[src/rtl/instruction_issue_queue.sv]
// Issue queue between fetch and decode: buffers fetched instruction pairs and
// issues one or two words per cycle, stalling fetch when full.
module instruction_issue_queue #(
  parameter int unsigned bitsize = 11,
  parameter int unsigned DEPTH   = 4
) (
  input  logic               clk,
  input  logic               reset,
  input  logic               IF_flush,
  input  logic               fetch_valid,
  input  logic [31:0]        fetch_output1,
  input  logic [31:0]        fetch_output2,
  input  logic [bitsize-1:0] fetch_pc,
  output logic               PC_enable,
  input  logic               issue_ready,
  input  logic               dual_ok,
  output logic               issue_valid1,
  output logic [31:0]        issue_instr1,
  output logic               issue_valid2,
  output logic [31:0]        issue_instr2,
  output logic [bitsize-1:0] issue_pc
);

  localparam int unsigned PW = (DEPTH > 1) ? $clog2(DEPTH) : 1;
  localparam int unsigned CW = $clog2(DEPTH + 1);

  typedef struct packed {
    logic [31:0]        instr1;
    logic [31:0]        instr2;
    logic [bitsize-1:0] pc;
  } entry_t;

  typedef enum logic {PAIR, HALF} state_t;

  entry_t        mem [DEPTH];
  entry_t        head;
  logic [PW-1:0] wr_ptr;
  logic [PW-1:0] rd_ptr;
  logic [CW-1:0] count;
  state_t        state;
  state_t        state_n;
  logic          push;
  logic          pop;
  logic          nz1;
  logic          nz2;

  assign head         = mem[rd_ptr];
  assign issue_instr1 = head.instr1;
  assign issue_instr2 = head.instr2;
  assign issue_pc     = head.pc;
  assign PC_enable    = (count != CW'(DEPTH));
  assign push         = fetch_valid && PC_enable && !IF_flush;
  assign nz1          = (head.instr1 != 32'h0);
  assign nz2          = (head.instr2 != 32'h0);

  // Storage is cleared on reset so the head reads as zero before any push.
  always_ff @(posedge clk or posedge reset) begin
    if (reset) begin
      for (int i = 0; i < int'(DEPTH); i++) mem[i] <= '0;
    end else if (push) begin
      mem[wr_ptr] <= '{instr1: fetch_output1, instr2: fetch_output2, pc: fetch_pc};
    end
  end

  always_ff @(posedge clk or posedge reset) begin
    if (reset) begin
      wr_ptr <= '0;
      rd_ptr <= '0;
      count  <= '0;
      state  <= PAIR;
    end else if (IF_flush) begin
      wr_ptr <= '0;
      rd_ptr <= '0;
      count  <= '0;
      state  <= PAIR;
    end else begin
      state <= state_n;
      if (push) wr_ptr <= wr_ptr + PW'(1);
      if (pop)  rd_ptr <= rd_ptr + PW'(1);
      count <= count + CW'(push) - CW'(pop);
    end
  end

  // Issue selection: zero words are bubbles and are skipped; a pair that
  // cannot go dual-issue sends slot 1 now and slot 2 from HALF.
  always_comb begin
    state_n      = state;
    pop          = 1'b0;
    issue_valid1 = 1'b0;
    issue_valid2 = 1'b0;
    if (!IF_flush && issue_ready && (count != '0)) begin
      case (state)
        PAIR: begin
          if (nz1 && nz2) begin
            issue_valid1 = 1'b1;
            if (dual_ok) begin
              issue_valid2 = 1'b1;
              pop          = 1'b1;
            end else begin
              state_n = HALF;
            end
          end else begin
            issue_valid1 = nz1;
            issue_valid2 = nz2;
            pop          = 1'b1;
          end
        end
        HALF: begin
          issue_valid2 = 1'b1;
          pop          = 1'b1;
          state_n      = PAIR;
        end
        default: state_n = PAIR;
      endcase
    end
  end

endmodule
[config.mk]
export PLATFORM = ihp-sg13g2
export DESIGN_NAME = instruction_issue_queue
export DESIGN_NICKNAME = d
export VERILOG_FILES = /design/src/rtl/instruction_issue_queue.sv
export SDC_FILE = /design/constraint.sdc
export NUM_CORES = 1
export LEC_CHECK = 0
export BUFFER_PORTS_ARGS = -buffer_cell sg13g2_buf_2
export CAP_MARGIN = 10
export CORE_MARGIN = 24
export CORE_UTILIZATION = 29
export CTS_CLUSTER_SIZE = 8
export DETAILED_ROUTE_END_ITERATION = 6
export PLACE_DENSITY = 0.55
export SLEW_MARGIN = 5
export SYNTH_ARGS = -nofsm -noshare
export SYNTH_HDL_FRONTEND = slang
export SYNTH_SLANG_ARGS = --single-unit
[constraint.sdc]
create_clock -name clk -period 13.74 [get_ports clk]
set_input_delay 1.374 -clock clk [delete_from_list [all_inputs] [get_ports clk]]
set_output_delay 1.374 -clock clk [all_outputs]
set_load 0.02 [all_outputs]
==> results of run 1 <==
cells in the mapped netlist, types with 2 or more instances:
library cell | number | area share
and2_1 | 2 | 0.00072
mux4_1 | 75 | 0.11
buf_8 | 3 | 0.0028
inv_1 | 8 | 0.0017
nor2_1 | 9 | 0.0026
buf_16 | 6 | 0.011
dfrbpq_1 | 308 | 0.60
and3_1 | 2 | 0.0010
a21oi_1 | 3 | 0.0011
nand2_1 | 2 | 0.00058
buf_4 | 5 | 0.0029
nor2b_1 | 2 | 0.00072
mux2_1 | 303 | 0.22
a21o_1 | 2 | 0.0010
nor4_2 | 15 | 0.013
buf_1 | 22 | 0.0064
o21ai_1 | 5 | 0.0018
nor4_1 | 2 | 0.00087
xnor2_1 | 4 | 0.0023
buf_2 | 22 | 0.0080
nand4_1 | 4 | 0.0017
nor3_1 | 5 | 0.0018
critical path, stage by stage, from the launching register on:
cell and delay (ns):
dfrbpq_1 0.27, buf_1 0.32, buf_1 0.41, buf_1 0.29
buf_1 0.38, mux4_1 0.36, nor4_2 0.16, nand4_1 0.18
o21ai_1 0.21, o21ai_1 0.09, a21oi_1 0.11, buf_2 0.13
layout make-up:
cell class / count / share of cell area
clock buffer: 49 / 0.0772
multi-input combinational: 439 / 0.317
inverter: 8 / 0.00151
clock inverter: 1 / 0.000378
sequential: 308 / 0.524
timing repair buffer: 274 / 0.0791
metal layers:
metal | up-vias | track usage | routed length, um
Metal1 | 3924 | - | -
Metal2 | 3717 | 0.127 | 25600
Metal3 | 22 | 0.0978 | 24400
Metal4 | 0 | 0 | 58
Metal5 | - | 0 | 0
final timing paths:
kind	start	endpoint	slack, ns	depth (start not counted)
worst max-delay path	rd_ptr[0]$_DFFE_PP0P_	issue_valid2	9.17	11
worst min-delay path	mem[112]$_DFFE_PP0P_	mem[112]$_DFFE_PP0P_	0.31	1
worst max register to register	rd_ptr[0]$_DFFE_PP0P_	count[1]$_DFF_PP0_	10.32	11
worst min register to register	mem[112]$_DFFE_PP0P_	mem[112]$_DFFE_PP0P_	0.31	1
max in group asynchronous	reset	mem[7]$_DFFE_PP0P_	10.98	8
min in group asynchronous	reset	mem[49]$_DFFE_PP0P_	1.40	2
where the power goes:
part | internal, mW | switching (mW) | total (mW)
combinational | 0.223 | 0.164 | 0.388
clock | 0.519 | 0.268 | 0.791
sequential | 1.56 | 0.0887 | 1.65
total | 2.31 | 0.521 | 2.83
metrics by stage:
stage	area [um2]	std cells
finish	28800	1079
global route	28800	1079
CTS	28800	1079
detailed placement	26500	1029
global placement	26500	1029
floorplan	25000	813
cell families (layout without fill, tap and decap cells):
kind of cell,Yosys count,after routing,synth area share
AO/OA/AOI/OAI,10,10,0.00391
AND/OR/NAND/NOR,46,46,0.0243
buffers and inverters,66,332,0.0327
XOR/XNOR,5,5,0.00290
flip-flops,308,308,0.603
multiplexers,378,378,0.334
registers in the layout, indices dropped and copies added (netlist names):
signal	cells
mem	300
count	3
rd_ptr	2
wr_ptr	2
state	1
==> results.ini, run 1 <==
[placed_design]
dpl.hpwl_um = 38400
portBuffers = 158
gp_congestion = 0.511
pre_cts_slack_ns = 9.31

[setup_path]
crit_path_end_kind = output port
critPathArrivalTime_ns = 3.20
critical_path_class = reg -> out
cp_max_fo = 8
cp.required_ns = 12.37
crit_path_start_kind = register

[clock_network]
ctsHoldBuffers = 0
clk_pin_slew_ns = 0.02
cts_sinks = 308
postCtsSetupBuffers = 0
root_buffer = buf_16
cts_tree = done
clock_latency_ns = 0.27
numCtsBuffers = 48
cts_buffer_depth = 3
post_cts_resized = 0
htreeDepth = 3

[grt]
overflow = 0
antenna_found_initial = 0
grt_util_all_layers = 0.0556
grt_pass1_vias = 9055
grt_pass1_wl_um = 73100
grt_max_degree = 9

[sta]
tightestPinTransition_ns = 0.712
fin_crit_sh = 0.333
drv_slew = 0
drv_fanout = 0
relSlewSlack = 0.716
worst_slack_ns = 9.17
whs_ns = 0.314
setup_viol = 0
hold_viol = 0
finClkSkew_ns = 0.00731
setup_tns_ns = 0
finalCriticalPeriod_ns = 4.57
rsz0062_at_grt = false
fmax_mhz = 219

[finish]
layout-drive-gt1-share = 0.207
num-fill-cells = 5183
final_common_cell = dfrbpq_1
multi_input_area_um2 = 9140
nets = 1160
fin_util = 0.337
final_cell_mix = 308 x dfrbpq_1, 303 x mux2_1, 158 x buf_2
antennaDiodeCount = 0
seqCellArea_um2 = 15100
area_delta_synth_final_pct = 14.9

[die]
dieArea_um2 = 117000
num_rows = 77
die_y_um = 342
die_w_um = 342
n_tap_cell = 0
core-area_um2 = 85500
start_util = 0.293
num_io_pins = 159

[drt]
drcViolationCount = 0
wire_per_inst_um = 46.4
detailroute.via_count = 7663
drt-total-wl_um = 50000
ant_nets = 0
vias_per_cell = 7.10
drtIter0Drc = 257
drtPass1Iterations = 4

[synthesis]
seq_area_frac_synth = 0.603
ys_ff_latch = 308
synth_cell_types = 26
syn-num-nets = 894
synth_ff_type = dfrbpq_1
syn_inst = 813
syn_avg_cell_area_um2 = 30.8
synth.cell_area_um2 = 25000
yosys_warnings = 1

[pwr]
p_leak_nw = 3770
power_mw = 2.83
irDropWorstVdd_mv = 0.960
p_per_area_nw_per_um2 = 98.4

[min_path]
holdCritPathClass = reg -> reg

[outcome]
status = finished clean

[run]
drv_cap = 0

Power figures use the tool's default switching activity.
==> inputs of run 2 (changes only) <==
==> constraint.sdc (replaced) <==
create_clock -name clk -period 4.3 [get_ports clk]
set_input_delay 0.43 -clock clk [delete_from_list [all_inputs] [get_ports clk]]
set_output_delay 0.43 -clock clk [all_outputs]
set_load 0.02 [all_outputs]
==> run 2 against run 1 <==
Global-route usage rose by 0.11 points; design area rose by 0.32%; register-to-register slack got worse by 8.8 ns; worst setup slack got worse by 7.9 ns; sequential power rose to 3.2 times the previous value; cell count rose by 0.65%; clock power rose to 3.2 times the previous value; first-iteration DRC count fell by 11%; die area did not move; flip-flop and latch count did not move; clock skew fell by 0.0013 ns; power rose to 3.2 times the previous value.
==> results.ini, run 2 (same netlist as run 1, synthesis figures left out) <==
[outcome]
status = finished clean

[pwr]
internal_power_mw = 7.37
pwr-share-seq = 0.583
clkPwrFrac = 0.280
sw_frac_of_total = 0.185
netSwitchingPower_mw = 1.67
p_per_area_nw_per_um2 = 313
p_leak_nw = 3760
comb_power_share = 0.137
irDropWorstVdd_mv = 4.01

[grt]
grt_util_all_layers = 0.0568
grt_pass1_wl_um = 74600
grt_pass1_vias = 8963
grt_max_degree = 9
antenna_found_initial = 0
overflow = 0

[setup_path]
critical_path_class = reg -> out
critPathArrivalTime_ns = 2.63
critPathSlowestCell = dfrbpq_1
crit_path_end_kind = output port
crit_path_start_kind = register
crit_chain = buf_4, buf_1, buf_1, mux4_1, nor4_2, nand4_1, o21ai_1, o21ai_1, a21oi_1, buf_2
r2r_end = count[1]$_DFF_PP0_
cp_max_fo = 8
cp.required_ns = 3.87
setup.worst_path.start = rd_ptr[0]$_DFFE_PP0P_
r2r_slack_ns = 1.48
worstReg2RegStart = rd_ptr[0]$_DFFE_PP0P_
rr_worst_depth = 9
slowest_delay_ns = 0.44

[clock_network]
post_cts_resized = 0
clk_pin_slew_ns = 0.03
cts_tree = done
ctsHoldBuffers = 0
root_buffer = buf_16
postCtsSetupBuffers = 0
cts_sinks = 308
numCtsBuffers = 48
htreeDepth = 3
cts_buffer_depth = 3
clock_latency_ns = 0.27

[min_path]
min_from = mem[280]$_DFFE_PP0P_
holdPathEnd = mem[280]$_DFFE_PP0P_
min_path_cells = 1
holdCritPathClass = reg -> reg

[finish]
reg_top3 = mem (300), count (3)
nets = 1167
antennaDiodeCount = 0
area_delta_synth_final_pct = 15.3
regMostFlops = mem
layout-drive-gt1-share = 0.220
final_area_um2 = 28900
final_common_cell = dfrbpq_1
fin_util = 0.338
final_cell_mix = 308 x dfrbpq_1, 303 x mux2_1, 171 x buf_2
largest_reg_flops = 300

[drt]
metal3WireLength_um = 24000
detailroute.via_count = 7684
vias_per_cell = 7.08
drtIter0Drc = 228
drcViolationCount = 0
wire_per_inst_um = 47.0
ant_nets = 0
drt-total-wl_um = 51000
drtPass1Iterations = 4
wl_metal4_um = 121
metal2_length_um = 26800

[placed_design]
place_area_um2 = 26600
portBuffers = 158
gp_congestion = 0.507
dpl.hpwl_um = 38600

[sta]
hold_viol = 0
finalCriticalPeriod_ns = 3.06
finClkSkew_ns = 0.00597
rsz0062_at_grt = false
tightestPinTransition_ns = 0.725
fmax_mhz = 327
relSlewSlack = 0.711
drv_slew = 0
setup_viol = 0
drv_fanout = 0
fin_crit_sh = 0.711
setup_tns_ns = 0

[die]
die_y_um = 342
n_tap_cell = 0
die_w_um = 342
num_rows = 77
core-area_um2 = 85500
num_io_pins = 159
dieArea_um2 = 117000
start_util = 0.293

[run]
drv_cap = 0

==> run 2: cell count changes in the layout (fill, tap and decap cells not counted), sizes merged <==
cell  previous run  this run
buf            323       330
==> run 2: layer usage <==
metal   part of all wire  GRT usage
Metal2              0.53      0.133
Metal3              0.47     0.0971
Metal4            0.0024          0
Metal5                 0          0
==> run 2: critical path: cells and delay by family, from the launching register on <==
family                 cells  cell delay, ns
buffers and inverters      4            0.80
AOI/OAI and AO/OA          3            0.46
DFF                        1            0.44
muxes                      1            0.33
and+or+nand+nor            2            0.31
==> run 2: worst max-delay path by stage <==
stage                              end  slack [ns]
finish                    issue_valid2        1.24
global route              issue_valid2        0.83
CTS                       issue_valid2        0.97
detailed placement  count[1]$_DFF_PP0_        1.23
global placement    count[1]$_DFF_PP0_        1.30
floorplan           count[0]$_DFF_PP0_        1.04
==> run 2: power groups by stage <==
| stage | Combinational (mW) | Sequential [mW] | Clock [mW] |
|---|---|---|---|
| detailed placement | 1.26 | 5.31 | 0 |
| global placement | 1.25 | 5.32 | 0 |
| CTS | 1.27 | 5.28 | 2.56 |
| global route | 1.36 | 5.35 | 2.66 |
| floorplan | 0.898 | 5.23 | 0 |
| finish | 1.24 | 5.28 | 2.53 |
==> run 2: cell type report <==
class,count,area (um2)
Timing Repair Buffer,281,2360
Clock buffer,49,2220
Clock inverter,1,10.9
Sequential cell,308,15100
Fill cell,5200,56600
Multi-Input combinational cell,439,9140
Inverter,8,45.4
==> run 2: stage by stage <==
stage	hold WS (ns)	setup WS, ns	instances	total power [mW]
floorplan	0.299	1.04	813	6.13
global placement	0.308	1.30	1036	6.57
detailed placement	0.309	1.23	1036	6.57
CTS	0.312	0.968	1086	9.11
global route	0.322	0.830	1086	9.36
finish	0.314	1.24	1086	9.05
==> inputs of run 3 (changes only) <==
--- a/config.mk
+++ b/config.mk
@@ -11,7 +11,7 @@
 export CORE_UTILIZATION = 29
 export CTS_CLUSTER_SIZE = 8
 export DETAILED_ROUTE_END_ITERATION = 6
-export PLACE_DENSITY = 0.55
+export PLACE_DENSITY = 0.57
 export SLEW_MARGIN = 5
 export SYNTH_ARGS = -nofsm -noshare
 export SYNTH_HDL_FRONTEND = slang
==> constraint.sdc (replaced) <==
create_clock -name clk -period 2.49 [get_ports clk]
set_input_delay 0.249 -clock clk [delete_from_list [all_inputs] [get_ports clk]]
set_output_delay 0.249 -clock clk [all_outputs]
set_load 0.02 [all_outputs]
==> run 3 against run 2 <==
Die area is the same; flip-flop and latch count is the same; combinational power grew 75%; design area grew 1.8%; first-iteration DRC count grew 15%; register-to-register slack lost 1.3 ns; sequential share of layout area shrank 0.90 points; via count grew 1.4%; utilization grew 0.60 points; non-clock buffer count grew 30; worst hold slack lost 0.12 ns; critical path depth is the same; critical endpoint unchanged; highest routed layer unchanged.
==> results.ini, run 3 (same netlist as run 1, synthesis figures left out) <==
[finish]
num-fill-cells = 5132
seqCellArea_um2 = 15100
multi_input_area_um2 = 9140
antennaDiodeCount = 0
final_cell_mix = 307 x dfrbpq_1, 303 x mux2_1, 181 x buf_2
regMostFlops = mem
reg_top3 = mem (300), count (3)
layout-drive-gt1-share = 0.239
final_common_cell = dfrbpq_1
final_area_um2 = 29400
area_delta_synth_final_pct = 17.3
nets = 1197
largest_reg_flops = 300

[setup_path]
cp_max_fo = 8
r2r_end = rd_ptr[1]$_DFFE_PP0P_
critPathArrivalTime_ns = 2.13
setup.worst_path.start = rd_ptr[0]$_DFFE_PP0P_
cpMostUsedCell = buf_1
r2r_slack_ns = 0.20
worstReg2RegStart = rd_ptr[0]$_DFFE_PP0P_
cp.required_ns = 2.24
slowest_delay_ns = 0.34
cp-endpoint = issue_valid2
crit_path_end_kind = output port
rr_worst_depth = 12
critPathTopFamily = buffers and inverters
crit_buf_inv = 5
cp.depth = 10
critPathSlowestCell = mux4_1
critical_path_class = reg -> out
crit_chain = buf_16, buf_1, buf_2, buf_1, mux4_1, nor4_2, nand4_1, o21ai_1, a21oi_2, buf_8
crit_path_start_kind = register

[drt]
drtIter0Drc = 263
wire_per_inst_um = 45.4
ant_nets = 0
drtPass1Iterations = 4
drcViolationCount = 0
drt-total-wl_um = 50600
detailroute.via_count = 7791
vias_per_cell = 6.98

[pwr]
irDropWorstVdd_mv = 5.30
p_per_area_nw_per_um2 = 534
p_leak_nw = 3740

[sta]
fin_crit_sh = 0.956
fmax_mhz = 420
hold_viol = 0
relSlewSlack = 0.815
worst_slack_ns = 0.109
setup_tns_ns = 0
drv_slew = 0
setup_viol = 0
rsz0062_at_grt = true
finClkSkew_ns = 0.00601
tightestPinTransition_ns = 0.465
finalCriticalPeriod_ns = 2.38
drv_fanout = 0

[min_path]
holdCritPathClass = in -> reg
min_path_cells = 2

[grt]
overflow = 0
grt_pass1_wl_um = 73600
grt_max_degree = 9
antenna_found_initial = 0
grt_util_all_layers = 0.0562
grt_pass1_vias = 9012

[clock_network]
numCtsBuffers = 48
cts_buffer_depth = 3
htreeDepth = 3
clk_pin_slew_ns = 0.02
clock_latency_ns = 0.27
root_buffer = buf_16
ctsHoldBuffers = 0
cts_tree = done
cts_sinks = 308

[placed_design]
pre_cts_slack_ns = 0.104
dpl.hpwl_um = 38500
gp_congestion = 0.500
portBuffers = 158
place_area_um2 = 26900

[die]
num_rows = 77
core-area_um2 = 85500
start_util = 0.293
num_io_pins = 159
n_tap_cell = 0
dieArea_um2 = 117000
die_y_um = 342
die_w_um = 342

[run]
drv_cap = 0

[outcome]
status = finished clean

==> run 3: cell count changes in the layout (fill, tap and decap cells not counted) <==
cell / delta
buf_4: +7
buf_8: +6
buf_16: +3
a21oi_1: -1
inv_4: +1
buf_1: +4
a21oi_2: +1
dfrbpq_2: +1
inv_2: -1
buf_2: +10
dfrbpq_1: -1
==> run 3: final cells by class <==
type	instances	share of cell area
Timing Repair Buffer	311	0.0975
Sequential cell	308	0.514
Inverter	8	0.00167
Multi-Input combinational cell	439	0.311
Clock buffer	49	0.0757
Clock inverter	1	0.000371
==> run 3: worst min path at each step <==
| stage | to | startpoint |
|---|---|---|
| finish | mem[266]$_DFFE_PP0P_ | fetch_output2[30] |
| global route | mem[6]$_DFFE_PP0P_ | fetch_pc[6] |
| CTS | mem[266]$_DFFE_PP0P_ | fetch_output2[30] |
| detailed placement | mem[283]$_DFFE_PP0P_ | mem[283]$_DFFE_PP0P_ |
| global placement | mem[257]$_DFFE_PP0P_ | mem[257]$_DFFE_PP0P_ |
| floorplan | mem[160]$_DFFE_PP0P_ | mem[160]$_DFFE_PP0P_ |
==> run 3: power breakdown <==
group / internal [mW] / switching [mW] / total (mW)
Clock: 2.87 / 1.52 / 4.39
Sequential: 8.63 / 0.492 / 9.12
Combinational: 1.26 / 0.914 / 2.17
Total: 12.8 / 2.92 / 15.7
==> run 3: metrics by stage <==
step	hold slack [ns]	std cells	util	total power, mW
after CTS	0.134	1113	0.343	15.8
after detailed placement	0.309	1059	0.315	11.4
after floorplan	0.299	813	-	10.5
after global placement	0.308	1058	0.315	11.4
after global routing	0.132	1116	0.344	16.2
final	0.191	1116	0.344	15.7
==> run 3: routing by layer <==
layer / wire length, um / track usage / part of all wire / up-vias
Metal5: 0 / 0 / 0 / -
Metal4: 281 / 0 / 0.0055 / 0
Metal3: 23400 / 0.0950 / 0.46 / 22
Metal2: 26900 / 0.133 / 0.53 / 3778
Metal1: - / - / - / 3991
==> run 3: repair_timing <==
action	in CTS	in global routing
gates cloned	0	0
resized for setup	18	2
pin swaps	5	5
setup buffers	4	3
setup endpoints to repair	2	3
